==> src/rtl/mem_arbiter.sv <==
`default_nettype none
// ============================================================================
// Module   : mem_arbiter
// Function : Lets the fetch port and the data port share one single-port
//            memory. One transaction is in flight at a time, and each port
//            uses a req/ack handshake.
// Options  : Define MEM_ARB_RR_EN to use round-robin arbitration on ties.
//            When it is not defined, the data port always wins a tie.
// Revision : 1.0 - initial release
// ============================================================================
module mem_arbiter #(
    parameter int MEM_LAT = 1
) (
    input  logic        clk,
    input  logic        clr,
    input  logic        if_req,
    input  logic [31:0] if_addr,
    output logic [31:0] if_rdata,
    output logic        if_ack,
    output logic        if_stall,
    input  logic        m_req,
    input  logic        m_we,
    input  logic [2:0]  m_op,
    input  logic [31:0] m_addr,
    input  logic [31:0] m_wdata,
    output logic [31:0] m_rdata,
    output logic        m_ack,
    output logic        m_stall,
    output logic        mem_en,
    output logic        mem_we,
    output logic [2:0]  mem_op,
    output logic [31:0] mem_addr,
    output logic [31:0] mem_wdata,
    input  logic [31:0] mem_rdata,
    output logic        owner
);

    localparam logic [2:0] C_LAT     = 3'(MEM_LAT);
    localparam logic [2:0] C_OP_WORD = 3'b010;

    typedef enum logic [1:0] {
        S_IDLE  = 2'd0,
        S_ISSUE = 2'd1,
        S_WAIT  = 2'd2,
        S_RESP  = 2'd3
    } state_t;

    state_t      r_state;
    state_t      w_state_nxt;
    logic [31:0] r_addr;
    logic [31:0] r_wdata;
    logic        r_we;
    logic [2:0]  r_op;
    logic        r_owner;
    logic [2:0]  r_cnt;
    logic [31:0] r_if_rdata;
    logic [31:0] r_m_rdata;
    logic        w_any_req;
    logic        w_grant_m;

    assign w_any_req = if_req | m_req;

`ifdef MEM_ARB_RR_EN
    // r_rr_m_next is high when the data port has priority on the next tie.
    logic r_rr_m_next;

    assign w_grant_m = m_req & (~if_req | r_rr_m_next);

    always_ff @(posedge clk or negedge clr) begin
        if (!clr) begin
            r_rr_m_next <= 1'b1;
        end else if ((r_state == S_IDLE) && w_any_req) begin
            r_rr_m_next <= ~w_grant_m;
        end
    end
`else
    assign w_grant_m = m_req;
`endif

    always_ff @(posedge clk or negedge clr) begin
        if (!clr) begin
            r_state <= S_IDLE;
        end else begin
            r_state <= w_state_nxt;
        end
    end

    always_comb begin
        w_state_nxt = r_state;
        mem_en      = 1'b0;
        mem_we      = 1'b0;
        if_ack      = 1'b0;
        m_ack       = 1'b0;
        case (r_state)
            S_IDLE: begin
                if (w_any_req) begin
                    w_state_nxt = S_ISSUE;
                end
            end
            S_ISSUE: begin
                mem_en      = 1'b1;
                mem_we      = r_we;
                w_state_nxt = S_WAIT;
            end
            S_WAIT: begin
                if (r_cnt == 3'd1) begin
                    w_state_nxt = S_RESP;
                end
            end
            S_RESP: begin
                if_ack      = ~r_owner;
                m_ack       = r_owner;
                w_state_nxt = S_IDLE;
            end
            default: begin
                w_state_nxt = S_IDLE;
            end
        endcase
    end

    // The transaction registers drive the memory bus directly, so the bus holds its value outside ISSUE.
    always_ff @(posedge clk or negedge clr) begin
        if (!clr) begin
            r_addr     <= 32'd0;
            r_wdata    <= 32'd0;
            r_we       <= 1'b0;
            r_op       <= 3'd0;
            r_owner    <= 1'b0;
            r_cnt      <= 3'd0;
            r_if_rdata <= 32'd0;
            r_m_rdata  <= 32'd0;
        end else begin
            case (r_state)
                S_IDLE: begin
                    if (w_any_req) begin
                        r_owner <= w_grant_m;
                        if (w_grant_m) begin
                            r_addr  <= m_addr;
                            r_wdata <= m_wdata;
                            r_we    <= m_we;
                            r_op    <= m_op;
                        end else begin
                            r_addr  <= if_addr;
                            r_wdata <= 32'd0;
                            r_we    <= 1'b0;
                            r_op    <= C_OP_WORD;
                        end
                    end
                end
                S_ISSUE: begin
                    r_cnt <= C_LAT;
                end
                S_WAIT: begin
                    r_cnt <= r_cnt - 3'd1;
                    if ((r_cnt == 3'd1) && !r_we) begin
                        if (r_owner) begin
                            r_m_rdata <= mem_rdata;
                        end else begin
                            r_if_rdata <= mem_rdata;
                        end
                    end
                end
                default: begin
                end
            endcase
        end
    end

    assign mem_addr  = r_addr;
    assign mem_wdata = r_wdata;
    assign mem_op    = r_op;
    assign owner     = r_owner;
    assign if_rdata  = r_if_rdata;
    assign m_rdata   = r_m_rdata;
    assign if_stall  = if_req & ~if_ack;
    assign m_stall   = m_req & ~m_ack;

endmodule
`default_nettype wire

==> config.mk <==
export PLATFORM = asap7
export DESIGN_NAME = mem_arbiter
export DESIGN_NICKNAME = d
export VERILOG_FILES = /design/src/rtl/mem_arbiter.sv
export SDC_FILE = /design/constraint.sdc
export NUM_CORES = 1
export LEC_CHECK = 0
export BUFFER_PORTS_ARGS = -buffer_cell BUFx2_ASAP7_75t_R
export CAP_MARGIN = 20
export CORE_MARGIN = 1
export CORE_UTILIZATION = 52
export CORNER = BC
export CTS_BUF_LIST = BUFx2_ASAP7_75t_R
export DETAILED_ROUTE_END_ITERATION = 7
export PLACE_DENSITY = 0.81
export SETUP_SLACK_MARGIN = 5.0
export SLEW_MARGIN = 25
export SYNTH_ARGS = -nofsm -noshare
export SYNTH_HDL_FRONTEND = slang
export SYNTH_SLANG_ARGS = --single-unit
==> constraint.sdc <==
# times in ps, capacitances in fF
create_clock -name clk -period 248 [get_ports clk]
set_clock_uncertainty 5 [all_clocks]
set_input_delay 0 -clock clk [delete_from_list [all_inputs] [get_ports clk]]
set_output_delay 0 -clock clk [all_outputs]
set_load 10 [all_outputs]
==> asap7_excerpts/config.mk <==
# Some lines of asap7/config.mk
# A value set with ?= is a default, which the design's own settings replace.
export DONT_USE_CELLS          = *x1p*_ASAP7* *xp*_ASAP7*
export DONT_USE_CELLS          += SDF* ICG*
export MIN_ROUTING_LAYER       ?= M2
export MIN_CLK_ROUTING_LAYER   ?= M4
export MAX_ROUTING_LAYER       ?= M7
==> asap7_excerpts/tech.lef <==
# Some lines of asap7/lef/asap7_tech_1x_201209.lef
LAYER M1
  TYPE ROUTING ;
  DIRECTION VERTICAL ;
  PITCH 0.036 ;
  WIDTH 0.018 ;
END M1
LAYER M2
  TYPE ROUTING ;
  DIRECTION HORIZONTAL ;
  WIDTH 0.018 ;
  PITCH 0.045 0.036 ;
END M2
LAYER M3
  TYPE ROUTING ;
  DIRECTION VERTICAL ;
  PITCH 0.036 ;
  WIDTH 0.018 ;
END M3
LAYER M4
  TYPE ROUTING ;
  DIRECTION HORIZONTAL ;
  PITCH 0.048 ;
  WIDTH 0.024 ;
END M4
LAYER M5
  TYPE ROUTING ;
  DIRECTION VERTICAL ;
  PITCH 0.048 ;
  WIDTH 0.024 ;
END M5
LAYER M6
  TYPE ROUTING ;
  DIRECTION HORIZONTAL ;
  PITCH 0.064 ;
  WIDTH 0.032 ;
END M6
LAYER M7
  TYPE ROUTING ;
  DIRECTION VERTICAL ;
  PITCH 0.064 ;
  WIDTH 0.032 ;
  TYPE ROUTING ;
  DIRECTION VERTICAL ;
END M7
# Some lines of asap7/lef/asap7sc7p5t_28_R_1x_220121a.lef
SITE asap7sc7p5t
  CLASS CORE ;
  SIZE 0.054 BY 0.270 ;
END asap7sc7p5t
==> asap7_excerpts/setRC.tcl <==
# Some lines of asap7/setRC.tcl
# kohm/um and fF/um, for estimates until the routed wires are extracted.
set_layer_rc -layer M2 -resistance 4.62311E-02 -capacitance 1.84542E-01
set_layer_rc -layer M3 -resistance 3.63251E-02 -capacitance 1.53955E-01
set_layer_rc -layer M4 -resistance 2.03083E-02 -capacitance 1.89434E-01
set_layer_rc -layer M5 -resistance 1.93005E-02 -capacitance 1.71593E-01
set_layer_rc -layer M6 -resistance 1.18619E-02 -capacitance 1.76146E-01
set_layer_rc -layer M7 -resistance 1.25311E-02 -capacitance 1.47030E-01
set_wire_rc -signal -resistance 3.23151E-02 -capacitance 1.73323E-01
set_wire_rc -clock -resistance 5.13971E-02 -capacitance 1.44549E-01
==> asap7_excerpts/cells.lib <==
/* Parts of the Liberty data used for synthesis and timing (excerpt, values as in the source).
   Cells: for some kinds of gate, the type with the most total area after synthesis of run 1. It
   also covers part of the worst setup path after layout of run 1. Some of that path's arcs have
   their delay table, with only the index points near the path's slews and loads. Of an arc's
   conditions, only those that set its delay on the path are kept. The other tables are samples, cut
   to their first index points. Units and nominal conditions, the same in each file, are given once.
   Other cells, attributes and tables are omitted. */
/* asap7/lib/NLDM/asap7sc7p5t_AO_RVT_FF_nldm_211120.lib.gz */
library (asap7sc7p5t_AO_RVT_FF_nldm_211120) {
  delay_model : table_lookup;
  capacitive_load_unit (1,ff);
  leakage_power_unit : "1pW";
  time_unit : "1ps";
  voltage_unit : "1V";
  nom_temperature : 0;
  nom_voltage : 0.77;
  operating_conditions (PVT_0P77V_0C) {
    process : 1;
    temperature : 0;
    voltage : 0.77;
  }
  lu_table_template (delay_template_7x7_x1) {
    variable_1 : input_net_transition;
    variable_2 : total_output_net_capacitance;
  }
  cell (AO32x1_ASAP7_75t_R) {
    area : 0.11664;
    leakage_power () {
      value : 81.0493;
    }
    pin (Y) {
      direction : output;
      function : "(A1 * A2 * A3) + (B1 * B2)";
      max_capacitance : 46.08;
    }
    pin (A1) {
      direction : input;
      capacitance : 0.555933;
    }
    pin (A2) {
      direction : input;
      capacitance : 0.469737;
    }
    pin (A3) {
      direction : input;
      capacitance : 0.517448;
    }
    pin (B1) {
      direction : input;
      capacitance : 0.485909;
    }
    pin (B2) {
      direction : input;
      capacitance : 0.443089;
    }
  }
  cell (AOI21x1_ASAP7_75t_R) {
    area : 0.11664;
    pin (Y) {
      direction : output;
      function : "(!A1 * !B) + (!A2 * !B)";
      max_capacitance : 23.04;
      timing () {
        related_pin : "B";
        timing_sense : negative_unate;
        timing_type : combinational;
        when : "(A1 * !A2)";
        cell_rise (delay_template_7x7_x1) {
          index_1 ("5, 10, 20");
          index_2 ("0.72, 1.44");
          values ( \
            "7.57425, 9.47029", \
            "9.04459, 10.9626", \
            "11.4443, 13.8547" \
          );
        }
      }
    }
    pin (A1) {
      direction : input;
      capacitance : 1.23979;
    }
    pin (A2) {
      direction : input;
      capacitance : 1.08977;
    }
    pin (B) {
      direction : input;
      capacitance : 1.24162;
    }
  }
}
/* asap7/lib/NLDM/asap7sc7p5t_INVBUF_RVT_FF_nldm_220122.lib.gz */
library (asap7sc7p5t_INVBUF_RVT_FF_nldm_211120) {
  lu_table_template (delay_template_7x7_x1) {
    variable_1 : input_net_transition;
    variable_2 : total_output_net_capacitance;
  }
  power_lut_template (power_template_7x7_x1) {
    variable_1 : input_transition_time;
    variable_2 : total_output_net_capacitance;
  }
  cell (BUFx3_ASAP7_75t_R) {
    area : 0.08748;
    pin (Y) {
      direction : output;
      function : "A";
      max_capacitance : 92.16;
      timing () {
        related_pin : "A";
        timing_sense : positive_unate;
        timing_type : combinational;
        cell_fall (delay_template_7x7_x1) {
          index_1 ("20, 40, 80");
          index_2 ("2.88, 5.76, 11.52, 23.04");
          values ( \
            "18.4813, 21.196, 26.0084, 35.091", \
            "23.1935, 26.0286, 30.9357, 40.0614", \
            "29.7985, 32.795, 37.8172, 47.0131" \
          );
        }
      }
    }
    pin (A) {
      direction : input;
      capacitance : 0.693513;
    }
  }
  cell (INVx1_ASAP7_75t_R) {
    area : 0.04374;
    leakage_power () {
      value : 32.6162;
    }
    pin (Y) {
      direction : output;
      function : "!A";
      max_capacitance : 46.08;
      internal_power () {
        related_pin : "A";
        rise_power (power_template_7x7_x1) {
          index_1 ("5, 10");
          index_2 ("0.72, 1.44");
          values ( \
            "0.156114, 0.160783", \
            "0.150311, 0.153121" \
          );
        }
      }
    }
    pin (A) {
      direction : input;
      capacitance : 0.683716;
    }
  }
}
/* asap7/lib/NLDM/asap7sc7p5t_OA_RVT_FF_nldm_211120.lib.gz */
library (asap7sc7p5t_OA_RVT_FF_nldm_211120) {
  lu_table_template (delay_template_7x7_x1) {
    variable_1 : input_net_transition;
    variable_2 : total_output_net_capacitance;
  }
  cell (OA211x2_ASAP7_75t_R) {
    area : 0.11664;
    leakage_power () {
      value : 109.87;
    }
    pin (Y) {
      direction : output;
      function : "(A1 * B * C) + (A2 * B * C)";
      max_capacitance : 92.16;
      timing () {
        related_pin : "B";
        timing_sense : positive_unate;
        timing_type : combinational;
        when : "(A1 * A2 * C)";
        cell_fall (delay_template_7x7_x1) {
          index_1 ("40, 80");
          index_2 ("1.44, 2.88");
          values ( \
            "37.2423, 40.0897", \
            "48.6831, 51.7503" \
          );
        }
      }
    }
    pin (A1) {
      direction : input;
      capacitance : 0.541166;
    }
    pin (A2) {
      direction : input;
      capacitance : 0.570419;
    }
    pin (B) {
      direction : input;
      capacitance : 0.437017;
    }
    pin (C) {
      direction : input;
      capacitance : 0.447261;
    }
  }
}
/* asap7/lib/NLDM/asap7sc7p5t_SIMPLE_RVT_FF_nldm_211120.lib.gz */
library (asap7sc7p5t_SIMPLE_RVT_FF_nldm_250407) {
  lu_table_template (delay_template_7x7) {
    variable_1 : input_net_transition;
    variable_2 : total_output_net_capacitance;
  }
  cell (AND2x2_ASAP7_75t_R) {
    area : 0.08748;
    pin (Y) {
      direction : output;
      function : "(A * B)";
      max_capacitance : 92.16;
      timing () {
        related_pin : "B";
        timing_sense : positive_unate;
        timing_type : combinational;
        cell_fall (delay_template_7x7) {
          index_1 ("5, 10, 20, 40");
          index_2 ("2.88, 5.76");
          values ( \
            "16.1726, 19.993", \
            "17.8149, 21.6388", \
            "20.9977, 24.8384", \
            "25.9486, 29.8863" \
          );
        }
      }
    }
    pin (A) {
      direction : input;
      capacitance : 0.565527;
    }
    pin (B) {
      direction : input;
      capacitance : 0.577011;
    }
  }
  cell (AND3x1_ASAP7_75t_R) {
    area : 0.08748;
    cell_leakage_power : 64.4823;
    leakage_power () {
      value : 64.4823;
    }
    pin (Y) {
      direction : output;
      function : "(A * B * C)";
      max_capacitance : 46.08;
    }
    pin (A) {
      direction : input;
      capacitance : 0.653322;
    }
    pin (B) {
      direction : input;
      capacitance : 0.612447;
    }
    pin (C) {
      direction : input;
      capacitance : 0.645417;
    }
  }
}
/* asap7/lib/NLDM/asap7sc7p5t_SEQ_RVT_FF_nldm_220123.lib */
library (asap7sc7p5t_SEQ_RVT_FF_nldm_220123) {
  lu_table_template (delay_template_7x7) {
    variable_1 : input_net_transition;
    variable_2 : total_output_net_capacitance;
  }
  power_lut_template (passive_power_template_7x1) {
    variable_1 : input_transition_time;
  }
  cell (DFFASRHQNx1_ASAP7_75t_R) {
    area : 0.37908;
    leakage_power () {
      value : 190.671;
    }
    pin (QN) {
      direction : output;
      function : "IQN";
      max_capacitance : 46.08;
      timing () {
        related_pin : "CLK";
        timing_sense : non_unate;
        timing_type : rising_edge;
        cell_fall (delay_template_7x7) {
          index_1 ("20, 40");
          index_2 ("2.88, 5.76");
          values ( \
            "51.0991, 60.73", \
            "55.2367, 64.8754" \
          );
        }
      }
    }
    pin (CLK) {
      direction : input;
      capacitance : 0.503152;
      internal_power () {
        when : "(!D * !RESETN * !SETN * !QN)";
        rise_power (passive_power_template_7x1) {
          index_1 ("5, 10");
          values ( \
            "0.3345, 0.32966" \
          );
        }
      }
    }
    pin (D) {
      direction : input;
      capacitance : 0.623429;
    }
    pin (RESETN) {
      direction : input;
      capacitance : 0.802909;
    }
    pin (SETN) {
      direction : input;
      capacitance : 1.16446;
    }
    ff (IQN,IQNN) {
      clear : "!SETN";
      clocked_on : "CLK";
      next_state : "!D";
      preset : "!RESETN";
    }
  }
}
Word level (Yosys, flattened, before mapping)

Cells that the tools add are included.

Logic and storage cells: 42
Input bits: 136
Register bits: 138
Bits in writable memories: 0
Output and inout port bits: 138
ROM bits: 0
Latch bits: 0
Memories kept: 0

Bitwise gates (word level): 6
Multiply operators: 0
Mux-type cells: 12
Eq/ne operators: 6
Reduce and logical (&&, ||, !) cells: 8
$add $sub $neg: 1
Shift operators: 0
Div/mod/pow operators: 0
$lt $le $gt $ge: 0

Operators by type and width:

| operator                                          | count |
|---|---|
| two-way mux 32 bit                                | 2 |
| one-hot mux 2 bit (4 select lines)                | 1 |
| one-hot mux 3 bit (2 select lines)                | 1 |
| AND reduction 3 bit                               | 2 |
| two-way mux 1 bit                                 | 5 |
| == test 2 bit (second input constant)             | 2 |
| two-way mux 2 bit                                 | 2 |
| != test 2 bit (second input constant)             | 2 |
| AND reduction 2 bit                               | 2 |
| == test 3 x 1 -> 1 bit (second input constant)    | 1 |
| two-way mux 3 bit                                 | 1 |
| NOT 1 bit                                         | 3 |
| subtractor 3 x 1 -> 3 bit (second input constant) | 1 |
| AND 1 bit                                         | 2 |
| == test 2 x 1 -> 1 bit (second input constant)    | 1 |
| logical NOT 2 bit                                 | 1 |
| nonzero test 2 bit                                | 1 |
| logical AND 1 bit                                 | 1 |
| logical NOT 1 bit                                 | 1 |
| bitwise OR 1 bit                                  | 1 |

Logic depth before layout (Yosys ltp)

Gate-level depths: netlist of run 1.

Word-level depth: 4
Mapped depth: 7
Mapped depth without buffers: 4

Least setup slack after synthesis of run 1

No wires, ideal clock.

Kind: reg2reg
From: register r_cnt[1]
To: register r_m_rdata[10] (netlist: m_rdata[10])
Data arrival time: 164.4 ps
Library setup time: 14.8 ps
Data required time: 228.2 ps
Clock period less this slack: 184.2 ps
Setup slack: 63.8 ps
Cell stages (with the launch flop): 6
Buffers on the path: 1
Cells stage by stage: DFFASRHQNx1 -> AND2x2 -> AND5x2 -> AND2x2 -> BUFx3 -> OA21x2

Cells in the longest elaborated chain, start to end: 3

RTL lines:

| what                                 | line | RTL |
|---|---|---|
| start: declaration                   | 55   | `logic [2:0] r_cnt;` |
| start signal: assignment             | 154  | `r_cnt <= r_cnt - 3'd1;` |
| == test 3 x 1 -> 1 bit               | 155  | `if ((r_cnt == 3'd1) && !r_we) begin` |
| logical AND 1 bit                    | 155  |  |
| AND reduction 3 bit (no source line) | n/a  |  |
| end signal: assignment               | 157  | `r_m_rdata <= mem_rdata;` |
| end: declaration                     | 57   | `logic [31:0] r_m_rdata;` |

No other way between the ends.
A chain may end at the register's enable or synchronous reset.

Final worst setup path of run 1

From: register r_state[0]
To: register r_addr[1] (netlist: mem_addr[1])

Cells in the longest elaborated chain, start to end: 2

RTL lines:

| what                                 | line | RTL |
|---|---|---|
| start: declaration                   | 48   | `state_t r_state;` |
| start signal: assignment             | 84   | `r_state <= w_state_nxt;` |
| logical NOT 2 bit                    | 133  | `case (r_state)` |
| AND reduction 2 bit (no source line) | n/a  |  |
| end signal: assignment               | 138  | `r_addr <= m_addr;` |
| end signal: assignment               | 143  | `r_addr <= if_addr;` |
| end: declaration                     | 50   | `logic [31:0] r_addr;` |

No other way between the ends.

Use of the excerpt's cells after synthesis of run 1

Cells by type:

| cell             | count | area (sq um) |
|---|---|---|
| DFFASRHQNx1      | 138   | 52.313 |
| INVx1            | 173   | 7.567 |
| AO32x1           | 36    | 4.199 |
| AOI21x1          | 32    | 3.732 |
| OA211x2          | 32    | 3.732 |
| AND3x1           | 37    | 3.237 |
| AND2x2           | 7     | 0.612 |
| BUFx3            | 5     | 0.437 |
| other types (19) | 190   | 17.875 |
| total            | 650   | 93.706 |

Worst setup path after layout of run 1, arc by arc

Loads are pin plus wire capacitance. Wire resistance can move a delay away from a plain table lookup.

Kind: reg2reg
Clock arrival at the launching flip-flop: 59.6 ps

Arc by arc:

| cell        | arc       | edge in and out | wire delay to the input (ps) | slew at the input (ps) | load (fF) | arc delay (ps) |
|---|---|---|---|---|---|---|
| DFFASRHQNx1 | CLK to QN | rise to fall    | 0.0                          | 27.1                   | 4.29      | 57.1 |
| BUFx3       | A to Y    | fall to fall    | 0.2                          | 35.4                   | 8.77      | 27.1 |
| AND2x2      | B to Y    | fall to fall    | 0.5                          | 19.5                   | 3.92      | 22.1 |
| OA21x2      | B to Y    | fall to fall    | 0.2                          | 13.7                   | 23.59     | 37.8 |
| OA211x2     | B to Y    | fall to fall    | 2.0                          | 69.5                   | 1.08      | 44.9 |
| BUFx2       | A to Y    | fall to fall    | 0.1                          | 11.5                   | 1.64      | 15.7 |
| AOI21x1     | B to Y    | fall to rise    | 0.3                          | 7.8                    | 0.86      | 8.7 |
| BUFx2       | A to Y    | rise to rise    | 0.1                          | 16.0                   | 0.71      | 14.8 |

Data arrival time: 291.3 ps
Data required time: 294.1 ps
Setup slack: 2.8 ps

==> metrics, run 1 <==
TritonCTS Sinks=about 140; category of the critical setup timing path=flop to flop; Reg2Reg Capture Point=mem_addr[1]; first-pass GRT wire length=4220 um; commonest register cell after synthesis=DFFASRHQNx1; Post-Syn Instances=650; flop2flop setup slack=about 2.8 ps; final count of hold timing violations=25; wire length after detailed routing=a little over 4000 um; maximum number of pins on one net before global-route repair=100; worst hold path depth=4; Internal Dissipation=roughly 0.0029 W; initial standard-cell utilization of the core=52.9%; share of total power consumed by net switching=52.5%; first-pass iteration count of the detailed router=6; Gates resized, CTS repair=0; final HPWL from detailed placement=between 1500 and 2000 um; fraction of synthesized cell area in xor and xnor cells=0.342%; final critical delay including setup and external delays=between 200 and 250 ps; iteration-0 DRC count of the detailed router=~500; mean area per synthesized cell=approximately 0.14 um2; count of different cell masters after synthesis=27; reg-to-reg startpoint=r_state[0]; switching power=0.00320 W; critical path peak fanout=33; number of nets in the layout=~1,700; Fillers=466; detailed-routing wirelength on M2=925 um; global-route usage over all layers=a little over an eighth; footprint of the flip-flops and latches=52.3 um2; setup TNS=0 ps; area share of the largest cell type after synthesis=55.8%; TritonCTS clock tree=built; count of standard-cell rows=49; period utilisation layout=98.9%; share of synthesized cell area in full adder, half adder and majority cells=0%; final count of pins violating max slew=0; M4 WL=between 700 and 800 um; violations in the final reports=negative hold slack; Hold Crit Class=input pin to flop; Comb pwr share=64.5%; summed instance area of the synthesized netlist=93.7 um2; library cell with the largest summed area after synthesis=DFFASRHQNx1; total of buffers placed on input and output ports=273; worst min-delay path endpoint=mem_addr[2]; area growth from synthesis to layout=70.7%; max-cap check violation count=0; core region area=177 um2; average via count per standard cell=6.85; Placed Instance Area=~120 um2; portion of total power attributed to sequential cells=27.8%; LEAKAGE=around 78 nW; I/O pins=274; Ant. Diodes=0; launch point of the worst hold path=if_addr[2]; outcome=finished, violations left; final-report setup violation count=0; Crit. End Element=flop; Chip Height=15.4 um; r2r worst-path depth=7; Yosys warning count=1; x dimension of the die=15.4 um; fraction of layout instances using a drive strength above 1=58.1%; data arrival at the endpoint of the critical path=291 ps; RSZ-0062 raised after global routing=no; count of H-tree levels built during CTS=4; setup repair bufs after CTS=0; ratio of total power to cell area=38,200 mW/mm2; total number of vias=11,500; hold slack=-42.0 ps; proportion of synthesized flip-flops having asynchronous set or reset=100%; post-synthesis share of cell area spent on and, or, nand and nor gates=11.4%; Slew HR=approximately 58%; weighted congestion reported at the end of routability-driven placement=0.575; remaining global-route overflow=0; clock network latency to the later pin of the worst-skew pair=62 ps; clock tree root driver cell=BUFx2; total die area=around 240 um2; maximum count of clock buffers along a single path=2; post-route ant nets=0; drc violations=0; launching element of the worst setup path=r_state[0]; clock network fraction of design power=7.7%; drt wl/cell=2.41 um; sequential fraction of the synthesis area=roughly 56%; Required @ worst endpoint=between 200 and 300 ps; clock-pin slew on the worst setup and hold paths=29 ps; dominant combinational cell family by area after synthesis=compound AO/OA/AOI/OAI gates; post-layout instance area=160 um2; multi-input combinational cell area=between 20 and 30 um2; worst ir drop on vdd=between 0.01 and 0.015 V; number of global-route vias before repair=~8,500; element type at the critical path start=flop; maximum operating frequency=between 4 and 5 GHz; flop and latch count out of synthesis=138; Num CTS Buffers=17; actual transition at the worst max-transition pin=134 ps; M3 routed wirelength=2030 um; cell types with the largest area share after synthesis=DFFASRHQNx1 (56%), INVx1 (8.1%), AO32x1 (4.5%); area fraction in compound gates after synthesis=19.9%
==> final cells by class <==
class                      instances  share of cell area (%)
clock inverter                    14                   0.775
tap                               98                    1.79
clock buffer                      18                   0.820
timing repair buffer             803                    36.9
multi-input combinational        292                    18.5
inverter                         173                    4.73
sequential                       138                    32.7
tie                              138                    3.77
==> worst max-delay path: stages (launching register included) <==
cell and delay, ps:
DFFASRHQNx1 57, BUFx3 27, AND2x2 22, OA21x2 38
OA211x2 45, BUFx2 16, AOI21x1 9, BUFx2 15
==> layout by cell type (no fill, tap or decap), types with 4 or more instances in the layout <==
cell type    Yosys  final
INVx2            0      6
AO32x1          36     36
INVx3            0      4
BUFx2           30    803
AND2x2           7      7
AO21x1          37     37
BUFx3            5     14
AOI21x1         32     32
DFFASRHQNx1    138    138
OR3x1           30     30
INVx1          173    173
BUFx6f           9      4
OA21x2          34     34
TIEHIx1          1    138
OA211x2         32     32
NAND2x1         35     35
AND3x1          37     37
==> cells in the mapped netlist, types with 2 or more instances <==
cell type	n
AND2x2	7
AND3x1	37
AO21x1	37
AO32x1	36
AOI21x1	32
BUFx2	30
BUFx3	5
BUFx4f	2
BUFx6f	9
DFFASRHQNx1	138
INVx1	173
NAND2x1	35
OA211x2	32
OA21x2	34
OR3x1	30
OR3x4	2
==> per-stage QoR <==
step           setup WS (ps)  util [%]  total power (W)  std cells  hold slack (ps)
5_1_grt               0.0983      90.3          0.00619       1674            -45.4
3_5_place_dp            38.1      67.7          0.00500       1129             9.25
4_1_cts                 25.7      78.8          0.00572       1394            -44.7
3_3_place_gp            40.0      67.7          0.00498       1129             8.28
2_1_floorplan           63.8         -          0.00437        787            -21.9
6_report                2.81      90.3          0.00611       1674            -42.0
==> per-layer routing <==
metal / part of all wire (%) / track usage [%]
M3: 50 / 27.4
M5: 7.9 / 5.64
M6: 0.074 / 0
M4: 19 / 7.45
M7: 0 / 0
M2: 23 / 27.0
==> logic make-up (layout without fill, tap and decap cells) <==
group,count (synthesis),after routing
buf+inv,219,1008
compound gates,173,173
flops,138,138
simple gates,117,117
xor+xnor,2,2
other cells,1,138
==> power by group through the flow <==
stage,clock network [W],registers [W],logic [W]
finish,0.000470,0.00170,0.00394
global route,0.000484,0.00171,0.00399
CTS,0.000451,0.00165,0.00362
detailed placement,0,0.00168,0.00331
global placement,0,0.00168,0.00330
floorplan,0,0.00166,0.00271
==> sequential cells by signal, summed over array words and instances (netlist names) <==
signal     count
r_state        2
m_rdata       32
owner          1
r_cnt          3
if_rdata      32
mem_wdata     32
mem_op         3
mem_addr      32
r_we           1
==> timing repair <==
action,in CTS,in global routing
endpoints found under the setup margin,0,0
endpoints found under the hold margin,272,113
hold buffers,233,280
==> worst max-delay path by stage <==
stage | end | slack (ps) | depth (start not counted)
2_1_floorplan | m_rdata[10] | 64 | 5
3_3_place_gp | mem_addr[4] | 40 | 5
3_5_place_dp | mem_addr[25] | 38 | 5
4_1_cts | if_rdata[7] | 26 | 7
5_1_grt | mem_addr[0] | 0.1 | 7
6_report | mem_addr[1] | 3 | 7
Power figures use the tool's default switching activity.
==> inputs of run 2 (changes only) <==
- CORE_MARGIN: 1 -> 0.5
- GPL_TIMING_DRIVEN: unset -> 0
==> metrics, run 2 (synthesis results as in run 1) <==
drc violations=0 (unchanged); clock network latency to the later pin of the worst-skew pair=64 ps (+2 ps); buffers and inverters on the worst path=4 (+1); category of the critical setup timing path=flop to flop; number of global-route vias before repair=8,805 (+3.2%); outcome=finished, violations left; actual transition at the worst max-transition pin=196 ps (+61.4 ps); commonest non-fill, non-tap cells in the layout=BUFx2 (845), INVx1 (173), DFFASRHQNx1 (138), TIEHIx1 (138); Chip Height=14.4 um (-6.5%); average via count per standard cell=6.91 (+0.79%); maximum count of clock buffers along a single path=2 (unchanged); worst hold path depth=6 (+2); Slew HR=38.8% (-19 points); violations in the final reports=negative hold slack; critical path peak fanout=10 (-70%); initial standard-cell utilization of the core=53.1% (+0.21 points); maximum operating frequency=4.25 GHz (+4.2%); data arrival at the endpoint of the critical path=281 ps (-10 ps); top cell family by delay on the critical path=buffers and inverters; final HPWL from detailed placement=1690 um (+0.89%); weighted congestion reported at the end of routability-driven placement=0.585 (+1.9%); cell type of the slowest stage on the worst timing path=DFFASRHQNx1; max-cap check violation count=0 (unchanged); RSZ-0062 raised after global routing=no; setup repair bufs after CTS=0 (unchanged); Hold Crit Class=input pin to flop; final count of hold timing violations=59 (+140%); cell seen most often among critical-path stages=BUFx2; final critical delay including setup and external delays=235 ps (-9.86 ps); Gates resized, CTS repair=0 (unchanged); fraction of layout instances using a drive strength above 1=59.3% (+1.1 points); CP Cell Sequence=INVx1 > AND5x2 > BUFx2 > AND3x1 > BUFx2 > AO21x1 > BUFx2; count of standard-cell rows=49 (unchanged); LEAKAGE=81.4 nW (+5.0%); global-route usage over all layers=15.8% (+2.1 points); element type at the critical path start=flop; clock tree root driver cell=BUFx2; Crit. End Element=flop; area growth from synthesis to layout=74.9%; r2r worst-path depth=7 (unchanged); x dimension of the die=14.4 um (-6.5%); I/O pins=274 (unchanged); core region area=176 um2 (-0.40%); Ant. Diodes=0 (unchanged); Num CTS Buffers=17 (unchanged); TritonCTS Sinks=138 (unchanged); drt wl/cell=2.38 um (-1.3%); count of H-tree levels built during CTS=4 (unchanged); period utilisation layout=94.9% (-4.0 points); worst ir drop on vdd=0.0110 V (-2.1%); total of buffers placed on input and output ports=273 (unchanged); wire length after detailed routing=4090 um (+1.3%); remaining global-route overflow=0 (unchanged); Fillers=416 (-11%); number of nets in the layout=1,743 (+2.6%); total die area=208 um2 (-13%); maximum number of pins on one net before global-route repair=56 (-44%); total number of cells along the worst setup path=7 (unchanged); post-route ant nets=0 (unchanged); largest stage delay on the critical path=60 ps (+3 ps); ratio of total power to cell area=39,800 mW/mm2 (+4.2%); TritonCTS clock tree=built; setup TNS=0 ps (unchanged); hold slack=-22.8 ps (+19.1 ps); Util after Layout=92.9% (+2.6 points); first-pass iteration count of the detailed router=4 (-2); total number of vias=11,900 (+3.4%); most common cell after layout, fill and taps aside=BUFx2; clock-pin slew on the worst setup and hold paths=34 ps (+5 ps); final count of pins violating max slew=0 (unchanged); first-pass GRT wire length=4180 um (-0.76%); iteration-0 DRC count of the detailed router=408 (-19%); Required @ worst endpoint=294 ps (about the same); final-report setup violation count=0 (unchanged); hold-fix buffers at CTS=239 (+2.6%)
-- run 2: cell types whose count changed in the layout (fill, tap and decap cells not counted), moves of 2 or more --
| cell | before | now |
|---|---|---|
| BUFx3 | 14 | 5 |
| BUFx6f | 4 | 9 |
| INVx5 | 1 | 5 |
| BUFx16f | 0 | 2 |
| INVx2 | 6 | 3 |
| BUFx2 | 803 | 845 |
| BUFx4f | 0 | 2 |
-- run 2: worst min-delay path: cells and delay by family --
kind	cells	cell delay (ps)
AO/OA/AOI/OAI	2	22
buffers and inverters	4	40
-- run 2: metrics by stage --
stage	power (W)	area (um2)	instances	setup WS, ps
2_1_floorplan	0.00437	99.7	787	63.8
3_5_place_dp	0.00510	123	1160	50.8
5_1_grt	0.00660	164	1718	10.7
6_report	0.00652	164	1718	12.7
3_3_place_gp	0.00507	122	1158	51.6
4_1_cts	0.00585	143	1431	23.9
-- run 2: cell type report --
class                           count  area (um2)  area share (%)
Clock buffer                       17        1.24           0.756
Buffer                             46        4.17            2.54
Timing Repair Buffer              801        58.9            35.9
Tie cell                          138        6.04            3.68
Clock inverter                     15        1.22           0.747
Multi-Input combinational cell    292        29.6            18.1
Inverter                          173        7.57            4.62
Tap cell                           98        2.86            1.74
Sequential cell                   138        52.3            31.9
-- run 2: path summary, 6_finish.rpt --
path,startpoint,slack (ps),endpoint
hold / removal,if_addr[12],-23,mem_addr[12]
setup / recovery,r_cnt[0],13,if_rdata[25]
min in group asynchronous,clr,6,mem_addr[29]
setup reg to reg,r_cnt[0],13,if_rdata[25]
max in group asynchronous,clr,117,r_cnt[2]
hold reg to reg,m_rdata[9],45,m_rdata[9]
-- run 2: layer usage --
| layer | GRT usage, % | vias up | wire length [um] |
|---|---|---|---|
| M6 | 0 | 0 | 0 |
| M2 | 32.6 | 5851 | 953 |
| M5 | 5.13 | 2 | 270 |
| M7 | 0 | - | 0 |
| M1 | - | 3873 | - |
| M3 | 33.4 | 1837 | 2100 |
| M4 | 6.20 | 302 | 771 |
-- run 2: report_power, final --
group | switching [W] | leakage (nW) | total, W | internal [W]
clock network | 0.000358 | 1.62 | 0.000489 | 0.000131
logic | 0.00272 | 63.7 | 0.00432 | 0.00160
registers | 0.000250 | 16.1 | 0.00171 | 0.00146
